`config.mk`:
```
export PLATFORM = ihp-sg13g2
export DESIGN_NAME = gcd_engine
export DESIGN_NICKNAME = d
export VERILOG_FILES = /design/src/rtl/gcd_engine.sv
export SDC_FILE = /design/constraint.sdc
export NUM_CORES = 1
export LEC_CHECK = 0
export ABC_CLOCK_PERIOD_IN_PS = 3000
export BUFFER_PORTS_ARGS = -buffer_cell sg13g2_buf_2
export CAP_MARGIN = 15
export CORE_MARGIN = 25
export CORE_UTILIZATION = 28
export CTS_CLUSTER_SIZE = 5
export DETAILED_ROUTE_END_ITERATION = 16
export GPL_ROUTABILITY_DRIVEN = 0
export PLACE_DENSITY_LB_ADDON = 0.2
export SLEW_MARGIN = 20
export SYNTH_ARGS = -nofsm -noshare
export SYNTH_HDL_FRONTEND = slang
export SYNTH_SLANG_ARGS = --single-unit
```
`constraint.sdc`:
```
create_clock -name clk -period 3 [get_ports clk]
set_clock_uncertainty 0.1 [all_clocks]
set_input_delay 0.3 -clock clk [delete_from_list [all_inputs] [get_ports clk]]
set_output_delay 0.3 -clock clk [all_outputs]
set_load 0.005 [all_outputs]
```
`src/rtl/gcd_engine.sv`:
```
`default_nettype none
// ============================================================================
//  Module   : gcd_engine
//  Brief    : Self-contained GCD unit (datapath + controller) with valid/ready
//             handshakes on both sides. MODE selects Euclid-by-subtraction (0)
//             or binary Stein (1). Counts RUN cycles per job, saturating.
//  Revision : 1.0  initial release
// ============================================================================
module gcd_engine #(
    parameter int WIDTH = 16,
    parameter int MODE  = 0,
    parameter int CNT_W = 32
) (
    input  logic             clk,
    input  logic             rst,
    input  logic             in_valid,
    output logic             in_ready,
    input  logic [WIDTH-1:0] a_in,
    input  logic [WIDTH-1:0] b_in,
    output logic             out_valid,
    input  logic             out_ready,
    output logic [WIDTH-1:0] result,
    output logic [CNT_W-1:0] cycles,
    output logic             busy
);

    // Shift count for the common power of two pulled out by Stein's algorithm.
    localparam int K_W = $clog2(WIDTH) + 1;

    localparam logic [1:0] c_ST_IDLE = 2'd0;
    localparam logic [1:0] c_ST_RUN  = 2'd1;
    localparam logic [1:0] c_ST_DONE = 2'd2;

    localparam logic [CNT_W-1:0] c_CNT_MAX = {CNT_W{1'b1}};
    localparam logic [CNT_W-1:0] c_CNT_ONE = {{(CNT_W-1){1'b0}}, 1'b1};
    localparam logic [CNT_W-1:0] c_CNT_ZERO = {CNT_W{1'b0}};
    localparam logic [WIDTH-1:0] c_OP_ZERO  = {WIDTH{1'b0}};

    logic [1:0]       r_state;
    logic [WIDTH-1:0] r_a;
    logic [WIDTH-1:0] r_b;
    logic [WIDTH-1:0] r_result;
    logic [CNT_W-1:0] r_cycles;

    logic [WIDTH-1:0] w_a_step;
    logic [WIDTH-1:0] w_b_step;
    logic [WIDTH-1:0] w_gcd_final;
    logic             w_eq;
    logic             w_accept;
    logic             w_zero_op;
    logic             w_run_step;
    logic [CNT_W-1:0] w_cycles_inc;

    assign w_eq       = (r_a == r_b);
    assign w_accept   = (r_state == c_ST_IDLE) && in_valid;
    assign w_zero_op  = (a_in == c_OP_ZERO) || (b_in == c_OP_ZERO);
    // A reduction step happens on every RUN cycle that has not yet converged.
    assign w_run_step = (r_state == c_ST_RUN) && !w_eq;

    // Cycle counter increment, pinned at all-ones once it saturates.
    assign w_cycles_inc = (r_cycles == c_CNT_MAX) ? r_cycles : (r_cycles + c_CNT_ONE);

    generate
        if (MODE == 0) begin : g_subtractive
            // One subtraction per cycle: larger operand minus smaller.
            always_comb begin
                w_a_step = r_a;
                w_b_step = r_b;
                if (r_a > r_b) begin
                    w_a_step = r_a - r_b;
                end else begin
                    w_b_step = r_b - r_a;
                end
            end

            assign w_gcd_final = r_a;
        end else begin : g_binary
            logic [K_W-1:0] r_k;
            logic [K_W-1:0] w_k_step;

            localparam logic [K_W-1:0] c_K_ONE  = {{(K_W-1){1'b0}}, 1'b1};
            localparam logic [K_W-1:0] c_K_ZERO = {K_W{1'b0}};

            // Stein reduction: strip shared twos (tracked in k), strip lone
            // twos, otherwise subtract the smaller odd operand from the larger.
            always_comb begin
                w_a_step = r_a;
                w_b_step = r_b;
                w_k_step = r_k;
                if (!r_a[0] && !r_b[0]) begin
                    w_a_step = r_a >> 1;
                    w_b_step = r_b >> 1;
                    w_k_step = r_k + c_K_ONE;
                end else if (!r_a[0]) begin
                    w_a_step = r_a >> 1;
                end else if (!r_b[0]) begin
                    w_b_step = r_b >> 1;
                end else if (r_a > r_b) begin
                    w_a_step = r_a - r_b;
                end else begin
                    w_b_step = r_b - r_a;
                end
            end

            // Shared power-of-two exponent, cleared on every new job.
            always_ff @(posedge clk) begin
                if (rst) begin
                    r_k <= c_K_ZERO;
                end else if (w_accept) begin
                    r_k <= c_K_ZERO;
                end else if (w_run_step) begin
                    r_k <= w_k_step;
                end
            end

            // gcd never exceeds the smaller operand, so this shift cannot overflow.
            assign w_gcd_final = r_a << r_k;
        end
    endgenerate

    // Controller and operand/result/counter registers.
    always_ff @(posedge clk) begin
        if (rst) begin
            r_state  <= c_ST_IDLE;
            r_a      <= c_OP_ZERO;
            r_b      <= c_OP_ZERO;
            r_result <= c_OP_ZERO;
            r_cycles <= c_CNT_ZERO;
        end else begin
            case (r_state)
                c_ST_IDLE: begin
                    if (w_accept) begin
                        r_a      <= a_in;
                        r_b      <= b_in;
                        r_cycles <= c_CNT_ZERO;
                        if (w_zero_op) begin
                            // gcd(x,0) = x and gcd(0,0) = 0 in one step.
                            r_result <= a_in | b_in;
                            r_state  <= c_ST_DONE;
                        end else begin
                            r_state  <= c_ST_RUN;
                        end
                    end
                end
                c_ST_RUN: begin
                    r_cycles <= w_cycles_inc;
                    if (w_eq) begin
                        r_result <= w_gcd_final;
                        r_state  <= c_ST_DONE;
                    end else begin
                        r_a <= w_a_step;
                        r_b <= w_b_step;
                    end
                end
                c_ST_DONE: begin
                    if (out_ready) begin
                        r_result <= c_OP_ZERO;
                        r_state  <= c_ST_IDLE;
                    end
                end
                default: begin
                    r_result <= c_OP_ZERO;
                    r_state  <= c_ST_IDLE;
                end
            endcase
        end
    end

    // Outputs are decoded from state only; no path from in_valid/out_ready.
    assign in_ready  = (r_state == c_ST_IDLE) && !rst;
    assign out_valid = (r_state == c_ST_DONE);
    assign busy      = (r_state == c_ST_RUN);
    assign result    = r_result;
    assign cycles    = r_cycles;

endmodule
`default_nettype wire

```
==> flow_summary_export.csv, run 1 <==
group,metric,value,unit
power,p_sw_share,32.5,%
status,failed_checks,"max-fanout violations",
route,viasPerCell,6.15,
sta,layout_min_cycle_time,2640,ps
final_layout,drive_gt1_share,12.0,%
global_routing,overflow,0,
synthesis,synthTopCellsByArea,"dfrbpq_1 34%, nor2_1 6.8%, a21oi_1 6.2%, o21ai_1 6.2%, buf_1 3.6%",
sta,rsz0062_at_grt,"false",
place,io_buffers,86,
power,internal_power,3.07,mW
die,die_x,255,um
sta,drv_fanout,1,
power,power_density,338,mW/mm^2
clock_tree,numCtsBuffers,17,
critical_path,reg2reg_to,"cycles[10]",
route,drc,0,
clock_tree,cts-resized-gates,0,
global_routing,grt_max_degree,17,
synthesis,synth_most_common_cell,"nor2_1",
route,first_pass_iters,4,
synthesis,yosys.area.top_type_share,34.2,%
clock_tree,cts-hold-fix-buffers,0,
synthesis,postSynthAreaPerCell,13.2,sq um
die,ios,87,
critical_path,crit_path_max_fanout,8,
place,place_hpwl,24800,um
sta,setup-violations-final,0,
die,dieHeight,255,um
synthesis,synth_seq_area_share,34.2,%
synthesis,yosysTopAreaCell,"dfrbpq_1",
synthesis,synth_ff_type,"dfrbpq_1",
critical_path,reg2reg_from,"cycles[0]",
route,metal4_length,586,um
final_layout,num_antenna_cells,0,
clock_tree,cts.sinks,82,
synthesis,syn_area,0.0118,sq mm
synthesis,ys.warnings.count,1,
clock_tree,cts_buffer_depth,2,
clock_tree,clk_latency,300,ps
die,nWellTaps,0,
route,wl_per_cell,28.9,um
sta,clock.fmax,379,MHz
clock_tree,cts_tree,"built",
die,start_util,28.7,%
sta,tightest_slew,367,ps
route,vias,6555,
critical_path,reg2reg_depth,12,
critical_path,max_stage_delay,360,ps
global_routing,grt_pass1_vias,6800,
die,core,0.0410,sq mm
clock_tree,htree_num_levels,4,
critical_path,path_cells,"and3_2 -> and4_1 -> nand2_2 -> nor3_2 -> nand2_2 -> nor3_2 -> nand4_1 -> o21ai_1 -> and2_1 -> buf_1 -> o21ai_1 -> a21oi_1",
sta,final_max_slew_viol_count,0,
synthesis,synth_cells,889,
power,p_clk_share,26.9,%
global_routing,grt_pass1_wl,47300,um
critical_path,required,3070,ps
route,wl_metal3,14600,um
power,combPwrFrac,34.2,%
critical_path,crit_slowest_cell,"o21ai_1",
die,die_area,0.0650,sq mm
clock_tree,postCtsSetupBuffers,0,
global_routing,grt_usage,6.32,%
global_routing,grt_antenna_before_repair,0,
route,drtAntennaViolNets,0,
power,p_switching,1.48,mW
min_path,hold_class,"in -> reg",
min_path,hold_depth,2,
route,wirelength,30800,um
final_layout,nets,1089,
critical_path,crit_type,"reg -> reg",
sta,finalSetupTns,0,ps
critical_path,rrSetupSlack,360,ps
min_path,hold-path-endpoint,"r_state[1]",
sta,relSlewSlack,85.3,%
final_layout,area_growth,14.5,%
status,outcome,"finished with violations",
sta,finalHoldViolCount,0,
clock_tree,clk_pin_slew,30,ps
synthesis,ys_types,41,
clock_tree,clock-root-buffer,"buf_8",
synthesis,synthTopCellsByCount,"110 x nor2_1, 82 x dfrbpq_1, 80 x a21oi_1, 80 x o21ai_1, 58 x buf_1",
power,total_power,4.55,mW
power,p_leak,1750,nW
route,drt_iter0_markers,339,
route,wl_metal2,15600,um
critical_path,endpoint_kind,"flip-flop",
critical_path,crit_path_start_kind,"flip-flop",
sta,finalCritPeriodShare,88.0,%
power,vdd_ir_drop_max,0.00649,V
die,num_rows,53,
critical_path,critPathArrivalTime,2710,ps
min_path,hold_path.startpoint,"rst",
job,maxCapViolations,0,
power,p_seq_share,38.9,%
synthesis,ys_seq_elements,82,
==> worst max-delay path: cells and delay by family (launching register included) <==
family,cells,cell delay [ps]
compound gates,3,550
buf+inv,1,220
flops,1,240
simple gates,8,1390
==> metal layers <==
| metal | vias to the layer above | global-route usage, % | part of all wire (%) |
|---|---|---|---|
| Metal3 | 114 | 10.9 | 48 |
| Metal1 | 3425 | - | - |
| Metal5 | - | 0 | 0 |
| Metal4 | 0 | 0.0333 | 1.9 |
| Metal2 | 3016 | 14.7 | 51 |
==> worst max-delay path by stage <==
stage	startpoint	endpoint	slack (ps)
after floorplan	cycles[0]	cycles[25]	900
after global placement	cycles[0]	cycles[10]	350
after detailed placement	cycles[0]	cycles[2]	360
after CTS	cycles[0]	cycles[2]	350
after global routing	cycles[0]	cycles[10]	120
final	cycles[0]	cycles[10]	360
==> cell usage in the layout (no fill, tap or decap), drive strengths merged <==
master	count
and4	6
nand3	31
nor2b	46
nand2b	22
inv	50
or4	1
and3	4
a22oi	36
nor2	110
nand4	29
dfrbpq	82
or2	12
tiehi	82
and2	15
xor2	7
a21o	13
a221oi	12
or3	3
xnor2	19
buf	174
nor3	50
a21oi	87
mux2	3
nand2	48
nand3b	12
o21ai	80
nor4	31
==> area by class of cell <==
| class | count | area (sq um) |
|---|---|---|
| Multi-Input combinational cell | 677 | 6530 |
| Timing Repair Buffer | 157 | 1300 |
| Clock inverter | 14 | 76.2 |
| Inverter | 36 | 198 |
| Tie cell | 82 | 595 |
| Sequential cell | 82 | 4020 |
| Fill cell | 2842 | 27500 |
| Clock buffer | 17 | 749 |
==> logic make-up (layout without fill, tap and decap cells) <==
group	count (synthesis)	in the layout	share of synthesized area, %
multiplexers	3	3	0.463
XOR/XNOR	26	26	3.21
AO/OA/AOI/OAI	228	228	19.4
other	1	82	0.0617
flip-flops	82	82	34.2
buffers and inverters	129	224	10.3
AND/OR/NAND/NOR	420	420	32.4
==> sequential cells by signal, summed over array words and instances, names as in the netlist <==
register / cells
cycles: 32
r_a: 16
r_b: 16
r_state: 2
result: 16
==> power by group through the flow <==
stage | clock (mW) | combinational (mW) | sequential (mW)
6_report | 1.22 | 1.55 | 1.77
4_1_cts | 1.26 | 1.54 | 1.77
5_1_grt | 1.30 | 1.74 | 1.79
3_5_place_dp | 0 | 1.53 | 1.78
3_3_place_gp | 0 | 1.55 | 1.78
2_1_floorplan | 0 | 1.30 | 1.69
==> stage by stage <==
step	setup slack (ps)	cell area [sq um]	utilization, %	hold WS, ps	cells
after floorplan	900	12300	-	191	970
after global placement	354	12600	30.8	195	1034
after detailed placement	360	12600	30.8	200	1034
after CTS	347	13500	32.9	78.3	1065
after global routing	124	13500	32.9	80.5	1065
final	361	13500	32.9	84.0	1065
No activity file was read; power rests on OpenSTA's default activity.
==> run 2, diff against run 1 <==
--- a/config.mk
+++ b/config.mk
@@ -5,11 +5,11 @@
 export SDC_FILE = /design/constraint.sdc
 export NUM_CORES = 1
 export LEC_CHECK = 0
-export ABC_CLOCK_PERIOD_IN_PS = 3000
+export ABC_CLOCK_PERIOD_IN_PS = 3300
 export BUFFER_PORTS_ARGS = -buffer_cell sg13g2_buf_2
 export CAP_MARGIN = 15
-export CORE_MARGIN = 25
-export CORE_UTILIZATION = 28
+export CORE_MARGIN = 20
+export CORE_UTILIZATION = 59
 export CTS_CLUSTER_SIZE = 5
 export DETAILED_ROUTE_END_ITERATION = 16
 export GPL_ROUTABILITY_DRIVEN = 0
==> constraint.sdc (replaced) <==
create_clock -name clk -period 3.3 [get_ports clk]
set_clock_uncertainty 0.1 [all_clocks]
set_input_delay 0.33 -clock clk [delete_from_list [all_inputs] [get_ports clk]]
set_output_delay 0.33 -clock clk [all_outputs]
set_load 0.005 [all_outputs]
==> run 2 against run 1 <==
The run still ends with max-fanout violations unresolved; worst setup slack gained 310 ps; critical path depth is the same; combinational power down 10%; via count increased by 0.78%; largest cell class unchanged.
==> flow_summary_export.csv, run 2 (synthesized netlist as in run 1, its figures left out) <==
group,metric,value,unit
clock_tree,clock-root-buffer,"buf_8",
power,p_leak,412,nW
critical_path,endpoint_kind,"flip-flop",
clock_tree,cts_buffer_depth,2,
clock_tree,cts-resized-gates,0,
job,maxCapViolations,0,
critical_path,reg2reg_from,"cycles[0]",
final_layout,multi_input_area,0.00653,sq mm
status,failed_checks,"max-fanout violations",
die,nWellTaps,0,
final_layout,layout_commonest_cell,"nor2_1",
status,outcome,"finished with violations",
clock_tree,clk_pin_slew,30,ps
route,viasPerCell,6.21,
power,power_density,304,mW/mm^2
global_routing,overflow,0,
final_layout,fin_area,0.0134,sq mm
min_path,hold_path.startpoint,"rst",
final_layout,area_growth,14.3,%
sta,rsz0062_at_grt,"false",
die,dieHeight,181,um
route,first_pass_iters,4,
clock_tree,cts-hold-fix-buffers,0,
clock_tree,numCtsBuffers,17,
sta,layout_min_cycle_time,2630,ps
sta,setup-violations-final,0,
sta,finalHoldViolCount,0,
critical_path,reg2reg_depth,12,
final_layout,num_antenna_cells,0,
global_routing,grt_pass1_vias,6438,
place,place_hpwl,20400,um
final_layout,nets,1087,
die,die_area,0.0328,sq mm
die,start_util,61.4,%
critical_path,critPathArrivalTime,2700,ps
global_routing,grt_antenna_before_repair,0,
place,io_buffers,86,
final_layout,finish.utilization,70.3,%
route,wirelength,25800,um
place,dpl_cell_area,0.0126,sq mm
global_routing,grt_pass1_wl,40900,um
sta,finalCritPeriodShare,79.8,%
die,die_x,181,um
route,drtAntennaViolNets,0,
power,total_power,4.09,mW
sta,relSlewSlack,84.1,%
route,vias,6606,
clock_tree,clk_latency,300,ps
sta,tightest_slew,399,ps
global_routing,grt_max_degree,17,
place,dp_slack,752,ps
critical_path,crit_type,"reg -> reg",
sta,final_max_slew_viol_count,0,
final_layout,largest_reg_flops,32,
die,ios,87,
sta,drv_fanout,1,
critical_path,required,3370,ps
min_path,hold_depth,2,
die,core,0.0191,sq mm
critical_path,rrSetupSlack,670,ps
die,num_rows,36,
critical_path,crit_path_max_fanout,8,
clock_tree,cts.sinks,82,
critical_path,reg2reg_to,"cycles[10]",
final_layout,drive_gt1_share,11.9,%
clock_tree,cts_tree,"built",
clock_tree,postCtsSetupBuffers,0,
sta,clock.fmax,380,MHz
route,drt_iter0_markers,322,
clock_tree,htree_num_levels,4,
final_layout,most-common-layout-cells,"110 x nor2_1, 86 x buf_2, 82 x dfrbpq_1, 82 x tiehi",
final_layout,regArea,0.00402,sq mm
route,drc,0,
sta,setup_ws,668,ps
route,wl_per_cell,24.2,um
sta,finalSetupTns,0,ps
power,vdd_ir_drop_max,0.0170,V
final_layout,fill_cells,1022,
min_path,hold-path-endpoint,"cycles[0]",
global_routing,grt_usage,10.6,%
min_path,hold_class,"in -> reg",
critical_path,crit_path_start_kind,"flip-flop",
[run 2: cell types whose count changed in the layout (fill, tap and decap cells not counted)]
cell,previous run,this run
buf_2,88,86
[run 2: stage by stage]
| stage | hold slack [ps] | std cells |
|---|---|---|
| floorplan | 191 | 970 |
| global placement | 196 | 1032 |
| detailed placement | 201 | 1032 |
| CTS | 106 | 1063 |
| global route | 111 | 1063 |
| finish | 113 | 1063 |
[run 2: metal layers]
layer	global-route usage (%)	routed length [um]
Metal5	0	8
Metal4	0.150	1150
Metal2	25.2	12300
Metal3	17.8	12300
[run 2: final cells by class]
class / count / area share (%)
sequential: 82 / 29.9
timing repair buffer: 155 / 9.53
inverter: 36 / 1.47
clock inverter: 14 / 0.567
clock buffer: 17 / 5.57
multi-input combinational: 677 / 48.6
tie: 82 / 4.43
[run 2: where the power goes]
group          total (mW)  internal, mW  switching, mW
sequential           1.60          1.50          0.102
clock                1.10         0.738          0.358
combinational        1.39         0.547          0.840
[run 2: worst max path at each step]
stage	from	end	slack, ps	depth (start not counted)
floorplan	cycles[0]	cycles[25]	1200	15
global placement	cycles[0]	cycles[1]	780	12
detailed placement	cycles[0]	cycles[10]	750	12
CTS	cycles[0]	cycles[10]	720	12
global route	cycles[0]	cycles[10]	420	12
finish	cycles[0]	cycles[10]	670	12
[run 2: worst max-delay path: stages, from the launching register on]
cell and delay (ps):
dfrbpq_1 250, and3_2 190, and4_1 220, nand2_2 100, nor3_2 190, nand2_2 110, nor3_2 140, nand4_1 170
o21ai_1 370, and2_1 250, buf_1 210, o21ai_1 110, a21oi_1 80
==> run 3, diff against run 2 <==
--- a/config.mk
+++ b/config.mk
@@ -5,11 +5,11 @@
 export SDC_FILE = /design/constraint.sdc
 export NUM_CORES = 1
 export LEC_CHECK = 0
-export ABC_CLOCK_PERIOD_IN_PS = 3300
+export ABC_CLOCK_PERIOD_IN_PS = 2350
 export BUFFER_PORTS_ARGS = -buffer_cell sg13g2_buf_2
 export CAP_MARGIN = 15
 export CORE_MARGIN = 20
-export CORE_UTILIZATION = 59
+export CORE_UTILIZATION = 54
 export CTS_CLUSTER_SIZE = 5
 export DETAILED_ROUTE_END_ITERATION = 16
 export GPL_ROUTABILITY_DRIVEN = 0
==> constraint.sdc (replaced) <==
create_clock -name clk -period 2.35 [get_ports clk]
set_clock_uncertainty 0.1 [all_clocks]
set_input_delay 0.235 -clock clk [delete_from_list [all_inputs] [get_ports clk]]
set_output_delay 0.235 -clock clk [all_outputs]
set_load 0.005 [all_outputs]
==> run 3 against run 2 <==
The flow finishes with violations (max-fanout violations, negative setup slack); power rose by 45%; worst setup slack got worse by 700 ps; count of clock-buffer cells in the layout did not move; sequential power rose by 41%; critical path depth rose by 11; critical endpoint is now r_a[3]; highest routed layer unchanged.
==> flow_summary_export.csv, run 3 (synthesized netlist as in run 1, its figures left out) <==
group,metric,value,unit
status,outcome,"finished with violations",
status,failed_checks,"max-fanout violations, negative setup slack",
critical_path,path_cells,"nand2b_2 -> a221oi_1 -> buf_2 -> buf_1 -> buf_1 -> buf_1 -> buf_1 -> buf_1 -> buf_1 -> buf_1 -> buf_1 -> buf_1 -> buf_1 -> buf_1 -> buf_1 -> buf_1 -> buf_1 -> nor2_1 -> xnor2_1 -> buf_1 -> o21ai_1 -> a22oi_1 -> nor2_1",
clock_tree,clk_pin_slew,30,ps
die,nWellTaps,0,
critical_path,startpoint,"r_a[1]",
final_layout,multi_input_area,0.00657,sq mm
critical_path,path_buf_inv,16,
power,p_clk_share,25.8,%
critical_path,crit_slowest_cell,"dfrbpq_2",
clock_tree,htree_num_levels,4,
critical_path,reg2reg_depth,23,
route,viasPerCell,6.12,
sta,tightest_slew,331,ps
clock_tree,clk_latency,300,ps
sta,clock.fmax,419,MHz
final_layout,drive_gt1_share,14.0,%
power,p_switching,1.88,mW
route,first_pass_iters,5,
power,p_sw_share,31.8,%
sta,layout_min_cycle_time,2390,ps
die,num_rows,38,
clock_tree,cts_buffer_depth,2,
critical_path,crit_path_max_fanout,5,
clock_tree,clock-root-buffer,"buf_8",
sta,setup_ws,-36.9,ps
min_path,hold_class,"in -> reg",
die,core,0.0212,sq mm
critical_path,crit_path_start_kind,"flip-flop",
critical_path,reg2reg_from,"r_a[1]",
die,dieHeight,188,um
min_path,hold-path-endpoint,"r_state[1]",
route,wirelength,26900,um
critical_path,max_stage_delay,200,ps
route,wl_per_cell,24.1,um
min_path,hold_path.startpoint,"out_ready",
critical_path,cp_common_cell,"buf_1",
power,p_leak,507,nW
critical_path,required,2420,ps
die,ios,87,
critical_path,reg2reg_to,"r_a[3]",
route,drt_iter0_markers,508,
final_layout,largest_reg_flops,32,
route,drtAntennaViolNets,0,
route,vias,6840,
power,internal_power,4.03,mW
final_layout,area_growth,18.6,%
critical_path,crit_type,"reg -> reg",
sta,rsz0062_at_grt,"true",
sta,finalCritPeriodShare,102,%
die,die_x,188,um
clock_tree,cts.sinks,82,
sta,setup-violations-final,1,
power,combPwrFrac,36.1,%
critical_path,crit_family,"buffers and inverters",
critical_path,rrSetupSlack,-40,ps
global_routing,grt_usage,10.0,%
final_layout,fill_cells,1185,
critical_path,endpoint_kind,"flip-flop",
power,vdd_ir_drop_max,0.0124,V
power,p_seq_share,38.1,%
final_layout,nets,1142,
clock_tree,numCtsBuffers,17,
place,io_buffers,86,
sta,final_max_slew_viol_count,0,
sta,drv_fanout,1,
sta,finalHoldViolCount,0,
job,maxCapViolations,0,
die,start_util,55.6,%
route,drc,0,
global_routing,grt_pass1_wl,41900,um
global_routing,grt_pass1_vias,6653,
final_layout,num_antenna_cells,0,
place,place_hpwl,20900,um
place,dpl_cell_area,0.0128,sq mm
min_path,hold_depth,3,
power,power_density,424,mW/mm^2
critical_path,critPathArrivalTime,2460,ps
global_routing,grt_antenna_before_repair,0,
final_layout,layout_commonest_cell,"nor2_1",
clock_tree,cts_tree,"built",
sta,relSlewSlack,86.8,%
final_layout,regArea,0.00402,sq mm
die,die_area,0.0352,sq mm
power,total_power,5.91,mW
global_routing,grt_max_degree,17,
global_routing,overflow,0,
final_layout,finish.utilization,65.9,%
final_layout,most-common-layout-cells,"110 x nor2_1, 105 x buf_1, 102 x buf_2",
final_layout,fin_area,0.0139,sq mm
-- run 3: cell count changes in the layout (fill, tap and decap cells not counted), moves of 2 or more --
cell / delta
buf_1: +36
dfrbpq_2: +4
a21oi_1: -2
dfrbpq_1: -4
nor2b_2: +3
a21oi_2: +2
nor2b_1: -3
buf_2: +16
buf_4: +2
-- run 3: layer usage --
| metal | vias up | GRT usage [%] | wire, um |
|---|---|---|---|
| Metal4 | 2 | 0.265 | 1740 |
| Metal1 | 3533 | - | - |
| Metal5 | - | 0 | 6 |
| Metal3 | 272 | 16.6 | 12500 |
| Metal2 | 3033 | 24.1 | 12600 |
-- run 3: layout make-up --
| cell class | count | share of cell area [%] |
|---|---|---|
| clock inverters | 14 | 0.546 |
| repair buffers | 210 | 12.4 |
| flip-flops and latches | 82 | 28.9 |
| tie cells | 82 | 4.27 |
| multi-input cells | 677 | 47.1 |
| inverters | 36 | 1.42 |
| clock buffers | 17 | 5.37 |
-- run 3: power groups by stage --
stage	clock (mW)	sequential, mW	combinational (mW)
floorplan	0	2.16	1.66
global placement	0	2.26	1.94
detailed placement	0	2.26	1.96
CTS	1.55	2.25	1.97
global route	1.60	2.27	2.36
finish	1.52	2.25	2.14
-- run 3: how the worst max path moves through the flow --
stage                  to  cells past startpoint
4_1_cts           r_a[15]                     12
6_report           r_a[3]                     23
3_5_place_dp      r_b[14]                     12
3_3_place_gp      r_a[15]                     12
2_1_floorplan  cycles[25]                     15
5_1_grt            r_a[3]                     23
-- run 3: worst min-delay path: cells and delay by family --
family,cells,cell delay (ps)
simple gates,1,70
buf+inv,1,60
compound gates,1,50
-- run 3: repair_timing --
action,CTS,global route
setup buffers,0,31
endpoints found under the hold margin,1,0
gates resized for setup,0,13
hold buffers,1,0
setup endpoints to repair,0,58
-- run 3: through the flow --
step | hold WS [ps] | cells | setup slack (ps) | setup TNS [ps]
2_1_floorplan | 191 | 970 | 250 | 0
3_3_place_gp | 197 | 1055 | 127 | 0
3_5_place_dp | 201 | 1055 | 38.5 | 0
4_1_cts | 46.8 | 1087 | 19.9 | 0
5_1_grt | 55.1 | 1118 | -217 | -502
6_report | 53.3 | 1118 | -36.9 | -36.9
